--- src/rtl/mul_seq_unit_pkg.sv ---
// Shared encodings for the sequential RV32M multiplier: operation codes,
// controller states and the default datapath width.
package mul_seq_unit_pkg;

  localparam int XLEN_DEF = 32;

  typedef enum logic [1:0] {
    OP_MUL    = 2'b00,
    OP_MULH   = 2'b01,
    OP_MULHSU = 2'b10,
    OP_MULHU  = 2'b11
  } mul_op_e;

  typedef enum logic [1:0] {
    ST_IDLE = 2'b00,
    ST_CALC = 2'b01,
    ST_FIX  = 2'b10,
    ST_DONE = 2'b11
  } mul_state_e;

endpackage

--- src/rtl/mul_seq_unit_cla.sv ---
// N-bit carry-lookahead adder built from 4-bit lookahead groups chained by
// their group carries; Num must be a multiple of 4.
module CLA_N_Bit #(
  parameter int Num = 32
) (
  input  logic [Num-1:0] a,
  input  logic [Num-1:0] b,
  input  logic           cin,
  output logic [Num-1:0] sum,
  output logic           cout
);

  logic [Num-1:0] g_s;
  logic [Num-1:0] p_s;
  logic [Num:0]   c_s;

  assign g_s = a & b;
  assign p_s = a ^ b;

  // Per-group lookahead carries, each group seeded by the previous group carry
  always_comb begin
    c_s    = '0;
    c_s[0] = cin;
    for (int k = 0; k < Num / 4; k++) begin
      c_s[4*k+1] = g_s[4*k] | (p_s[4*k] & c_s[4*k]);
      c_s[4*k+2] = g_s[4*k+1] | (p_s[4*k+1] & g_s[4*k])
                 | (p_s[4*k+1] & p_s[4*k] & c_s[4*k]);
      c_s[4*k+3] = g_s[4*k+2] | (p_s[4*k+2] & g_s[4*k+1])
                 | (p_s[4*k+2] & p_s[4*k+1] & g_s[4*k])
                 | (p_s[4*k+2] & p_s[4*k+1] & p_s[4*k] & c_s[4*k]);
      c_s[4*k+4] = g_s[4*k+3] | (p_s[4*k+3] & g_s[4*k+2])
                 | (p_s[4*k+3] & p_s[4*k+2] & g_s[4*k+1])
                 | (p_s[4*k+3] & p_s[4*k+2] & p_s[4*k+1] & g_s[4*k])
                 | (p_s[4*k+3] & p_s[4*k+2] & p_s[4*k+1] & p_s[4*k] & c_s[4*k]);
    end
  end

  assign sum  = p_s ^ c_s[Num-1:0];
  assign cout = c_s[Num];

endmodule

--- src/rtl/mul_seq_unit.sv ---
// Radix-2 shift-add multiplier for MUL/MULH/MULHSU/MULHU. Operands are
// reduced to magnitudes on accept and the sign is restored in the FIX state.
module mul_seq_unit
  import mul_seq_unit_pkg::*;
#(
  parameter int XLEN  = XLEN_DEF,
  parameter int CNT_W = 6
) (
  input  logic            clk,
  input  logic            rst,
  input  logic            valid_in,
  output logic            ready_out,
  input  logic [1:0]      op,
  input  logic [XLEN-1:0] rs1,
  input  logic [XLEN-1:0] rs2,
  input  logic            flush,
  output logic            valid_out,
  output logic [XLEN-1:0] result
);

  localparam logic [XLEN-1:0]   ONE_X    = XLEN'(1);
  localparam logic [2*XLEN-1:0] ONE_P    = (2*XLEN)'(1);
  localparam logic [CNT_W-1:0]  ONE_C    = CNT_W'(1);
  localparam logic [CNT_W-1:0]  LAST_CNT = CNT_W'(XLEN - 1);

  function automatic logic [XLEN-1:0] magnitude(input logic [XLEN-1:0] v, input logic is_signed);
    magnitude = (is_signed && v[XLEN-1]) ? (~v + ONE_X) : v;
  endfunction

  mul_state_e        state_r, state_s;
  mul_op_e           op_s, op_r;
  logic [XLEN-1:0]   mcand_r;
  logic [2*XLEN-1:0] prod_r;
  logic [2*XLEN-1:0] step_s;
  logic [2*XLEN-1:0] fix_prod_s;
  logic [CNT_W-1:0]  cnt_r;
  logic              neg_r;
  logic              valid_r;
  logic [XLEN-1:0]   result_r;
  logic [XLEN-1:0]   sum_s;
  logic              cout_s;
  logic              rs1_signed_s;
  logic              rs2_signed_s;
  logic              accept_s;

  assign op_s         = mul_op_e'(op);
  assign rs1_signed_s = (op_s == OP_MULH) || (op_s == OP_MULHSU);
  assign rs2_signed_s = (op_s == OP_MULH);
  assign accept_s     = (state_r == ST_IDLE) && valid_in && !flush;

  CLA_N_Bit #(.Num(XLEN)) u_cla (
    .a    (prod_r[2*XLEN-1:XLEN]),
    .b    (mcand_r),
    .cin  (1'b0),
    .sum  (sum_s),
    .cout (cout_s)
  );

  // The adder carry becomes the new top product bit after the shift
  assign step_s     = prod_r[0] ? {cout_s, sum_s, prod_r[XLEN-1:1]}
                                : {1'b0, prod_r[2*XLEN-1:1]};
  assign fix_prod_s = neg_r ? (~prod_r + ONE_P) : prod_r;

  // Controller next-state
  always_comb begin
    state_s = state_r;
    case (state_r)
      ST_IDLE: begin
        if (accept_s) state_s = ST_CALC;
        else          state_s = ST_IDLE;
      end
      ST_CALC: begin
        if (flush)                  state_s = ST_IDLE;
        else if (cnt_r == LAST_CNT) state_s = ST_FIX;
        else                        state_s = ST_CALC;
      end
      ST_FIX: begin
        if (flush) state_s = ST_IDLE;
        else       state_s = ST_DONE;
      end
      ST_DONE: state_s = ST_IDLE;
      default: state_s = ST_IDLE;
    endcase
  end

  // State register, datapath and registered result
  always_ff @(posedge clk or posedge rst) begin
    if (rst) begin
      state_r  <= ST_IDLE;
      op_r     <= OP_MUL;
      mcand_r  <= '0;
      prod_r   <= '0;
      cnt_r    <= '0;
      neg_r    <= 1'b0;
      valid_r  <= 1'b0;
      result_r <= '0;
    end else begin
      state_r <= state_s;
      valid_r <= 1'b0;
      case (state_r)
        ST_IDLE: begin
          if (accept_s) begin
            op_r    <= op_s;
            mcand_r <= magnitude(rs1, rs1_signed_s);
            prod_r  <= {{XLEN{1'b0}}, magnitude(rs2, rs2_signed_s)};
            cnt_r   <= '0;
            neg_r   <= (rs1_signed_s & rs1[XLEN-1]) ^ (rs2_signed_s & rs2[XLEN-1]);
          end
        end
        ST_CALC: begin
          if (!flush) begin
            prod_r <= step_s;
            cnt_r  <= cnt_r + ONE_C;
          end
        end
        ST_FIX: begin
          if (!flush) begin
            prod_r   <= fix_prod_s;
            result_r <= (op_r == OP_MUL) ? fix_prod_s[XLEN-1:0] : fix_prod_s[2*XLEN-1:XLEN];
            valid_r  <= 1'b1;
          end
        end
        ST_DONE: valid_r <= 1'b0;
        default: valid_r <= 1'b0;
      endcase
    end
  end

  assign ready_out = (state_r == ST_IDLE);
  assign valid_out = valid_r & ~flush;
  assign result    = result_r;

endmodule

--- config.mk ---
export PLATFORM = ihp-sg13g2
export DESIGN_NAME = mul_seq_unit
export DESIGN_NICKNAME = d
export VERILOG_FILES = /design/src/rtl/mul_seq_unit_pkg.sv /design/src/rtl/mul_seq_unit_cla.sv /design/src/rtl/mul_seq_unit.sv
export SDC_FILE = /design/constraint.sdc
export NUM_CORES = 1
export LEC_CHECK = 0
export BUFFER_PORTS_ARGS = -buffer_cell sg13g2_buf_2
export CAP_MARGIN = 20
export CORE_ASPECT_RATIO = 0.9
export CORE_MARGIN = 22
export CORE_UTILIZATION = 68
export CTS_BUF_LIST = sg13g2_buf_8
export DETAILED_ROUTE_END_ITERATION = 10
export GPL_TIMING_DRIVEN = 0
export PLACE_DENSITY = 0.95
export SLEW_MARGIN = 20
export SYNTH_ARGS = -nofsm -noshare
export SYNTH_HDL_FRONTEND = slang
export SYNTH_HIERARCHICAL = 1
export SYNTH_SLANG_ARGS = --single-unit
export TNS_END_PERCENT = 1
--- constraint.sdc ---
create_clock -name clk -period 6 [get_ports clk]
set_input_delay 1.8 -clock clk [delete_from_list [all_inputs] [get_ports clk]]
set_output_delay 1.8 -clock clk [all_outputs]
set_load 0.005 [all_outputs]
==> After elaboration in Yosys (flattened, before gate mapping) <==
Index checks and enable logic that the tools add are counted.
Widths: inputs -> output; s select.
{ "totals": {"regBits": 140, "input_bits": 70, "out_inout_bits": 34, "wordCells": 262} }
{ "classes": {"addsub": 4, "eq_ne": 9, "muxes": 19, "bitwise": 208, "reduce_logical": 14} }
{ "ops": {"columns": ["op", "count"], "rows": [
  ["$mux 64", 5],
  ["$pmux 64 s3", 1],
  ["$and 1x1->1", 124],
  ["$mux 32", 3],
  ["$or 1x1->1", 76],
  ["$add 32x1->32 const B", 2],
  ["$add 64x1->64 const B", 1],
  ["$not 32->32", 2],
  ["$not 64->64", 1],
  ["$xor 32x32->32", 2],
  ["$and 32x32->32", 1],
  ["$mux 6", 2],
  ["$pmux 6 s2", 1],
  ["$pmux 2 s4", 1],
  ["$add 6x1->6 const B", 1],
  ["$eq 2x2->1 const B", 3],
  ["$eq 6x5->1 const B", 1],
  ["$mux 2", 3],
  ["$eq 2x1->1 const B", 2],
  ["$logic_and 1x1->1", 4],
  ["$logic_not 2->1", 2],
  ["$ne 2x2->1 const B", 2],
  ["$reduce_and 2->1", 2],
  ["$reduce_and 4->1", 1],
  ["9 further kinds", 11]
]} }

==> Logic depth before layout (Yosys ltp) <==
Gate-level depths: netlist of run 1.
{ "logic_depth": {"word_depth": 23, "ltp_mapped": 16, "mapped_depth_nobuf": 16} }

==> Hierarchy <==
Netlist of run 1, hierarchy kept.
{ "modules_own_cells": {"columns": ["module", "instances", "cells_each", "area_per_inst_um2", "seq_area_each_um2"], "rows": [
  ["mul_seq_unit", 1, 1425, 19537.3, 6858.4],
  ["CLA_N_Bit", 1, 279, 2857.5, 0.0]
]} }

==> Worst setup path after synthesis of run 1 <==
OpenSTA, ideal clock, no wires.
{ "synth_path": {"path_kind": "input-to-output", "start": "input flush", "end": "output valid_out", "arrival_time_ns": 1.983, "t_required_ns": 4.200, "path_slack_ns": 2.217, "cell_stages": 2, "n_path_buf": 1, "path_cell_list": "buf_1 > nor2b_1"} }
{ "synth_via": {"elab_chain_cells": 2} }
{ "synth_rtl": {"columns": ["element", "line", "rtl"], "rows": [
  ["start, declared", "mul_seq_unit.sv:16", "input logic flush,"],
  ["$not 1->1 (no source line)", null, null],
  ["$and 1x1->1", "mul_seq_unit.sv:130", "assign valid_out = valid_r & ~flush;"],
  ["end, declared", "mul_seq_unit.sv:17", "output logic valid_out,"]
]} }
Every way passes these cells.

==> Worst setup path after layout of run 1 <==
Ends and elaborated chain as after synthesis.

==> results.cfg, run 1 <==
[status]
status = finished with violations
violations = max-fanout violations

[logic_synthesis]
synth.yosys.seq_area_share_pct = 30.6
synthTopCellsByArea = dfrbpq_1 31%, o21ai_1 9.6%, xnor2_1 6.6%
syn_area_sq_um = 22400
ys.flop_type = dfrbpq_1
ys_types = 40
synthCells = 1704
syn_area_per_cell_sq_um = 13.1
ys_seq_elements = 140
synth_top_area_share_pct = 30.6
synth_warnings = 4
synth_top_area_cell = dfrbpq_1

[power_and_ir_drop]
powerDensity_nw_per_um2 = 135
power_leakage_nw = 622
ir_drop_mv = 5.78

[detailed_routing]
dr_wl_metal3_mm = 29.6
wire_per_inst_um = 36.0
route.layer.metal2.wl_mm = 26.2
dr_wl_metal4_mm = 12.3
ant_nets = 0
highest_layer = Metal5
vias = 15260
vias_per_cell = 7.65
drc = 0
drtPass1Iterations = 6
finalWirelength_mm = 71.7
drt_iter0_drc = 2298

[floorplanning]
die_area_sq_um = 50900
tap_cells = 0
core_area_sq_um = 32500
io_pins = 104
initial_core_util_pct = 68.9
die_w_um = 235
die_y_um = 216
num_rows = 45

[critical_path]
worst_setup_path_start_kind = primary input
r2r_start = prod_r[39]
crit_start = flush
slowest_delay_ns = 0.29
arrival_ns = 2.42
worstPathRequired_ns = 4.20
cp_max_fo = 8
reg2reg_to = prod_r[63]
rrSetupSlack_ns = 2.67
end_kind = primary output
path_common_cell = buf_1
cp_slowest_cell = buf_1
endpoint = valid_out
worst-setup-path-type = in -> out
crit_chain = buf_1 -> buf_1 -> nor2b_1 -> buf_2
worstRegToRegCells = 17

[placed_design]
portBuffers = 100
post-place-cells = 1933
gp_congestion = 0.642
placed_area_sq_um = 24200
place.detailed.hpwl_mm = 56.1
dp_slack_ns = 1.62

[timing]
final.period_utilization_pct = 70.3
slew_violations = 0
rsz0062_at_grt = no
tns_ns = 0
finalSetupViolCount = 0
skew_ns = 0.00961
drv_fanout = 1
period_minus_slack_ns = 4.22
tightest_slew_ns = 0.631
clock.fmax_ghz = 0.237
finalHoldViolCount = 0
layout_setup_ws_ns = 1.78
maxSlewHeadroom_pct = 74.8

[clocking]
clock_path_buffers = 3
clock_latency_ns = 0.31
clk_pin_slew_worst_paths_ns = 0.02
cts_root_buf = buf_8
cts_buffers = 49
cts.repair.resized = 0
cts.sinks = 140
cts_hold_repair.buffers = 0
cts_tree = built
htreeDepth = 5
cts_setup_buffers = 0

[global_routing]
grt_pass1_wl_mm = 105
grt_start_max_net_pins = 17
grt_pass1_vias = 13981
antenna_found_initial = 0
overflow = 0
grt_usage_pct = 18.2

[run]
cap_viol_max_count = 0

[cells_and_area]
layout_commonest_cell = buf_1
antennaDiodeCount = 0
final_cell_mix = 246 x buf_1, 236 x o21ai_1, 172 x nand2_1
layout.nets = 2054
drive_gt1_share_pct = 10.3
nFillCells = 1358
fin_cells = 1994
syn2layout_area_growth_pct = 13.7
fin_area_sq_um = 25500

[worst_hold_path]
hold_path_class = reg -> reg
hold_depth = 2
per-stage QoR:
step,hold WS [ns],utilization [%],total power [mW]
after global routing,0.310,78.4,3.52
after CTS,0.288,78.4,3.37
final,0.290,78.4,3.43
after floorplan,0.260,-,2.14
after global placement,0.277,71.8,2.36
after detailed placement,0.280,74.6,2.43
cells by family (layout without fill, tap and decap cells):
| kind of cell | after synthesis | count (layout) | share of synthesized area, % |
|---|---|---|---|
| other | 1 | 3 | 0.0324 |
| and+or+nand+nor | 672 | 672 | 26.8 |
| muxes | 39 | 39 | 3.17 |
| xor gates and xnor gates | 158 | 158 | 10.2 |
| AOI/OAI and AO/OA | 465 | 465 | 20.4 |
| DFF | 140 | 140 | 30.6 |
| buffers and inverters | 229 | 517 | 8.73 |
report_power, final:
part	switching [mW]	internal, mW
clock	0.330	0.603
combinational	0.612	0.374
sequential	0.0949	1.41
final cells by class:
| type | count | area (sq um) | share of cell area [%] |
|---|---|---|---|
| plain buffers | 156 | 1550 | 6.09 |
| tie cells | 3 | 21.8 | 0.0855 |
| multi-input cells | 1334 | 13600 | 53.3 |
| inverters | 73 | 403 | 1.58 |
| clock buffers | 49 | 1160 | 4.54 |
| flip-flops and latches | 140 | 6860 | 26.9 |
| clock inverters | 12 | 65.3 | 0.257 |
| repair buffers | 227 | 1830 | 7.18 |
critical path, delay by kind of cell:
family	cells	cell delay, ns
AND/OR/NAND/NOR	1	0.08
buffers and inverters	3	0.53
how the worst min path moves through the flow:
stage	from	to	slack, ns
CTS	result[30]	result[30]	0.29
global placement	mcand_r[29]	mcand_r[29]	0.28
global route	result[30]	result[30]	0.31
finish	result[29]	result[29]	0.29
detailed placement	result[30]	result[30]	0.28
floorplan	mcand_r[29]	mcand_r[29]	0.26
routing by layer:
metal / track usage [%] / vias to the layer above
Metal1: - / 6593
Metal4: 4.87 / 306
Metal2: 38.9 / 6691
Metal3: 28.5 / 1670
Metal5: 1.96 / -
cell usage after synthesis (9+ instances only):
library cell,number
a21oi_1,117
buf_4,10
nor3_1,67
nand4_1,28
mux2_1,38
xnor2_1,102
and2_1,22
and3_1,9
a22oi_1,57
nand3b_1,12
dfrbpq_1,140
nand2_1,172
nor2_1,153
xor2_1,56
a21o_1,24
or2_1,26
nand3_1,56
or3_1,19
buf_1,119
a221oi_1,30
buf_8,18
nand2b_1,23
or4_1,14
o21ai_1,236
inv_1,70
nor2b_1,18
nor4_1,33
registers in the layout (all words and copies together), names as in the netlist:
name and flops:
mcand_r 32, op_r 2, cnt_r 6, neg_r 1, valid_r 1, result 32, state_r 2, prod_r 64
Power figures use the tool's default switching activity.
==> run 2, diff against run 1 <==
Settings changed: CORE_UTILIZATION 68 to 63.
Clock period 6 ns to 4.3 ns, I/O delays scaled along.
==> run 2 against run 1 <==
The run still ends with max-fanout violations unresolved; largest cell class unchanged; worst setup slack worse by 0.93 ns; clock skew is 0.0023 ns lower; final cell count is 0.10% higher; critical endpoint is now prod_r[63]; critical path type is now reg -> reg; clock power is 39% higher; utilization is 6.0 points lower; non-clock buffer count is 2 higher.
==> results.cfg, run 2 (synthesized netlist as in run 1, its figures left out) <==
[cells_and_area]
syn2layout_area_growth_pct = 13.7
layout.nets = 2056
layout_commonest_cell = buf_1
regMostFlops = prod_r
final_cell_mix = 248 x buf_1, 236 x o21ai_1, 172 x nand2_1
drive_gt1_share_pct = 10.3
nFillCells = 1587
antennaDiodeCount = 0
largest_reg_flops = 64
fin_cells = 1996

[detailed_routing]
drc = 0
drtPass1Iterations = 5
dr_wl_metal3_mm = 28.7
wire_per_inst_um = 35.2
route.layer.metal2.wl_mm = 26.6
finalWirelength_mm = 70.3
vias_per_cell = 7.63
vias = 15226
drt_iter0_drc = 1954
dr_wl_metal4_mm = 12.1
ant_nets = 0

[critical_path]
rrSetupSlack_ns = 0.85
r2r_start = prod_r[39]
worstRegToRegCells = 17
end_kind = flip-flop
crit_chain = buf_1 -> o21ai_1 -> a21o_1 -> nor3_1 -> a221oi_1 -> o21ai_1 -> and4_1 -> a21oi_2 -> a221oi_1 -> o21ai_1 -> a22oi_1 -> nor4_1 -> nor4_1 -> nand4_1 -> a21oi_1 -> nor2b_1 -> o21ai_1
path_depth = 17
path_common_cell = o21ai_1
worstPathRequired_ns = 4.43
worst-path-buf-inv = 1
cp_max_fo = 8
slowest_delay_ns = 0.32
cp_slowest_cell = nor4_1
reg2reg_to = prod_r[63]
worst-setup-path-type = reg -> reg
worst_setup_path_start_kind = flip-flop
cp_top_family = compound AO/OA/AOI/OAI gates
endpoint = prod_r[63]
arrival_ns = 3.58
crit_start = prod_r[39]

[worst_hold_path]
hold_path_class = reg -> reg

[timing]
clock.fmax_ghz = 0.290
timing.hold.ws_ns = 0.288
final.period_utilization_pct = 80.2
drv_fanout = 1
finalSetupViolCount = 0
finalHoldViolCount = 0
skew_ns = 0.00732
period_minus_slack_ns = 3.45
slew_violations = 0
tightest_slew_ns = 0.597
maxSlewHeadroom_pct = 76.2
layout_setup_ws_ns = 0.852
rsz0062_at_grt = no

[floorplanning]
die_w_um = 243
initial_core_util_pct = 63.6
core_area_sq_um = 35200
io_pins = 104
num_rows = 47
die_area_sq_um = 54100
die_y_um = 223
tap_cells = 0

[placed_design]
place.detailed.hpwl_mm = 55.5
dp_slack_ns = 0.595
gp_congestion = 0.643
post-place-cells = 1935
portBuffers = 100

[global_routing]
grt_usage_pct = 17.0
overflow = 0
grt_pass1_vias = 14040
grt_pass1_wl_mm = 104
antenna_found_initial = 0
grt_start_max_net_pins = 17

[power_and_ir_drop]
pwr-share-comb_pct = 28.7
p_int_mw = 3.34
power_leakage_nw = 788
seqPwrFrac_pct = 44.0
powerDensity_nw_per_um2 = 188
fin_total_pwr_mw = 4.78
pwr-share-clk_pct = 27.3
switching_share_pct = 30.1
p_switching_mw = 1.44
ir_drop_mv = 4.80

[clocking]
clock_path_buffers = 3
cts_tree = built
htreeDepth = 5
clock_latency_ns = 0.31
cts_root_buf = buf_8
clk_pin_slew_worst_paths_ns = 0.03
cts.repair.resized = 0
cts_setup_buffers = 0
cts.sinks = 140
cts_buffers = 49
cts_hold_repair.buffers = 0

[status]
status = finished with violations
violations = max-fanout violations

[run]
cap_viol_max_count = 0
==> run 2: changes by cell type in the layout (fill, tap and decap cells not counted), sizes merged <==
cell / change
buf: +2
==> run 2: routing by layer <==
layer   vias to the layer above  part of all wire (%)  GRT usage [%]
Metal4                      285                    17           4.94
Metal1                     6624                     -              -
Metal5                        -                   4.1           1.26
Metal2                     6583                    38           37.8
Metal3                     1734                    41           25.8
==> run 2: tightest hold or removal path: cells and delay by family, from the launching register on <==
kind             cells  cell delay, ns
flip-flops           1            0.17
AO/OA/AOI/OAI        1            0.04
AND/OR/NAND/NOR      1            0.04
==> run 2: power groups by stage <==
stage          registers [mW]  clock network [mW]  logic (mW)
6_report                 2.10                1.30        1.37
2_1_floorplan            2.09                   0       0.899
5_1_grt                  2.12                1.35        1.44
4_1_cts                  2.10                1.29        1.30
3_5_place_dp             2.11                   0        1.28
3_3_place_gp             2.13                   0        1.16
==> run 2: worst min path at each step <==
stage | start | endpoint | slack, ns | cells past startpoint
finish | mcand_r[29] | mcand_r[29] | 0.29 | 2
global route | mcand_r[29] | mcand_r[29] | 0.31 | 2
CTS | mcand_r[29] | mcand_r[29] | 0.29 | 2
detailed placement | result[21] | result[21] | 0.29 | 2
global placement | mcand_r[29] | mcand_r[29] | 0.28 | 2
floorplan | mcand_r[29] | mcand_r[29] | 0.26 | 2
==> run 2: through the flow <==
step | TNS [ns] | instance area (sq um) | util, %
2_1_floorplan | 0 | 22400 | -
3_3_place_gp | -75.07 | 23300 | 66.2
3_5_place_dp | 0 | 24300 | 68.9
4_1_cts | 0 | 25500 | 72.3
5_1_grt | 0 | 25500 | 72.3
6_report | 0 | 25500 | 72.3
==> run 2: final cells by class <==
type	instances	area [sq um]	share of cell area [%]
Tie cell	3	21.8	0.0855
Multi-Input combinational cell	1334	13600	53.3
Buffer	156	1550	6.09
Clock buffer	49	1160	4.54
Timing Repair Buffer	229	1840	7.24
Clock inverter	12	65.3	0.256
Inverter	73	403	1.58
Sequential cell	140	6860	26.9
==> run 3, diff against run 2 <==
Settings changed: ABC_AREA set to 1, CORE_UTILIZATION 63 to 62.
Clock period 4.3 ns to 3.2 ns, I/O delays scaled along.
==> run 3 against run 2 <==
The flow finishes with violations (max-fanout violations, negative setup slack); synthesized area fell by 16%; critical path type unchanged; highest routed layer unchanged; global-route usage rose by 0.85 points; non-clock buffer count rose by 114.
==> results.cfg, run 3 <==
[status]
status = finished with violations
violations = max-fanout violations, negative setup slack

[clocking]
cts.sinks = 140
cts_tree = built
clk_pin_slew_worst_paths_ns = 0.03
cts_root_buf = buf_8
clock_path_buffers = 3
htreeDepth = 5
clock_latency_ns = 0.32
cts_hold_repair.buffers = 0
cts_buffers = 49

[critical_path]
worst_setup_path_start_kind = flip-flop
arrival_ns = 4.16
crit_start = mcand_r[0]
rrSetupSlack_ns = -0.78
worstRegToRegCells = 53
path_common_cell = nand2_2
worst-setup-path-type = reg -> reg
worstPathRequired_ns = 3.38
end_kind = flip-flop
cp_max_fo = 2
slowest_delay_ns = 0.20
r2r_start = mcand_r[0]
cp_top_family = simple AND/OR/NAND/NOR gates
path_depth = 53
reg2reg_to = prod_r[49]
endpoint = prod_r[49]
worst-path-buf-inv = 18
cp_slowest_cell = dfrbpq_2

[timing]
maxSlewHeadroom_pct = 82.4
period_minus_slack_ns = 3.98
tightest_slew_ns = 0.440
finalHoldViolCount = 0
skew_ns = 0.0169
final.period_utilization_pct = 124
clock.fmax_ghz = 0.251
drv_fanout = 1
rsz0062_at_grt = yes
layout_setup_ws_ns = -0.777
timing.hold.ws_ns = 0.300
slew_violations = 0
finalSetupViolCount = 50

[logic_synthesis]
synth_common_cells = 228 x nand2_1, 170 x inv_1, 147 x o21ai_1
synth_top_area_share_pct = 36.3
ys.flop_type = dfrbpq_1
synth.yosys.seq_area_share_pct = 36.3
ys_types = 34
syn-num-nets = 1542
syn_area_per_cell_sq_um = 12.8
synth_top_area_cell = dfrbpq_1
synthTopCellsByArea = dfrbpq_1 36%, nand2_1 8.8%, xnor2_1 7.1%
syn_area_sq_um = 18900
yosysMostFrequentCell = nand2_1
ys_seq_elements = 140
synth_warnings = 4
synthCells = 1472

[placed_design]
portBuffers = 103
post-place-cells = 1669
dp_slack_ns = -0.429
place.detailed.hpwl_mm = 39.2
gp_congestion = 0.536

[global_routing]
overflow = 0
grt_usage_pct = 17.8
grt_pass1_wl_mm = 97.3
antenna_found_initial = 0
grt_start_max_net_pins = 17
grt_pass1_vias = 13367

[floorplanning]
initial_core_util_pct = 63.3
die_w_um = 228
core_area_sq_um = 29800
die_y_um = 210
die_area_sq_um = 47700
io_pins = 104
tap_cells = 0
num_rows = 43

[detailed_routing]
ant_nets = 0
finalWirelength_mm = 66.4
drt_iter0_drc = 2001
wire_per_inst_um = 33.9
drc = 0
vias_per_cell = 7.36
vias = 14392
drtPass1Iterations = 6

[run]
cap_viol_max_count = 0

[worst_hold_path]
hold_path_class = reg -> reg

[cells_and_area]
layout_commonest_cell = buf_1
antennaDiodeCount = 0
final_cell_mix = 361 x buf_1, 212 x nand2_1, 179 x inv_1
regMostFlops = prod_r
fin_cells = 1956
syn2layout_area_growth_pct = 25.2
largest_reg_flops = 64
layout.nets = 2016
drive_gt1_share_pct = 15.0

[power_and_ir_drop]
ir_drop_mv = 7.18
power_leakage_nw = 593
powerDensity_nw_per_um2 = 371
fin_total_pwr_mw = 8.78
[run 3: repair_timing]
item / CTS / global route
pin swaps: 19 / 28
endpoints found under the hold margin: 0 / 0
setup endpoints to repair: 8 / 71
setup buffers: 244 / 13
gates resized for setup: 9 / 65
[run 3: metrics by stage]
stage,util (%),cell area (sq um),TNS [ns]
5_1_grt,79.3,23600,-22.33
6_report,79.3,23600,-13.89
4_1_cts,78.8,23500,-1.11
3_3_place_gp,66.5,19800,-2.03
3_5_place_dp,68.7,20500,-5.34
2_1_floorplan,-,18900,0
[run 3: how the worst min path moves through the flow]
stage / from / to / slack [ns] / depth (start not counted)
after floorplan: op_r[0] / op_r[0] / 0.27 / 2
after global placement: result[14] / result[14] / 0.28 / 2
after detailed placement: result[29] / result[29] / 0.28 / 2
after CTS: result[29] / result[29] / 0.30 / 2
after global routing: result[17] / result[17] / 0.31 / 2
final: result[29] / result[29] / 0.30 / 2
[run 3: layout make-up]
type,instances,area [sq um]
plain buffers,76,577
repair buffers,423,3420
clock inverters,12,65.3
fillers,1062,6170
inverters,172,949
tie cells,1,7.26
clock buffers,49,1160
multi-input cells,1083,10600
flip-flops and latches,140,6870
[run 3: cell families after synthesis]
group,share of synthesized area [%]
DFF,36.3
AOI/OAI and AO/OA,18.2
buffers and inverters,8.06
and+or+nand+nor,26.6
other,0.0385
muxes,0.0962
xor gates and xnor gates,10.7
[run 3: metal layers]
| layer | track usage (%) | routed length, um |
|---|---|---|
| Metal2 | 40.9 | 25800 |
| Metal3 | 24.1 | 24500 |
| Metal4 | 8.98 | 15300 |
| Metal5 | 0.131 | 789 |
[run 3: worst min-delay path: stages (launching register included)]
cell	delay [ns]
dfrbpq_1	0.17
nand2_1	0.04
o21ai_1	0.05
[run 3: power breakdown]
group / switching (mW) / internal, mW / total [mW]
registers: 0.336 / 2.89 / 3.23
clock network: 0.657 / 1.13 / 1.79
logic: 2.22 / 1.54 / 3.76
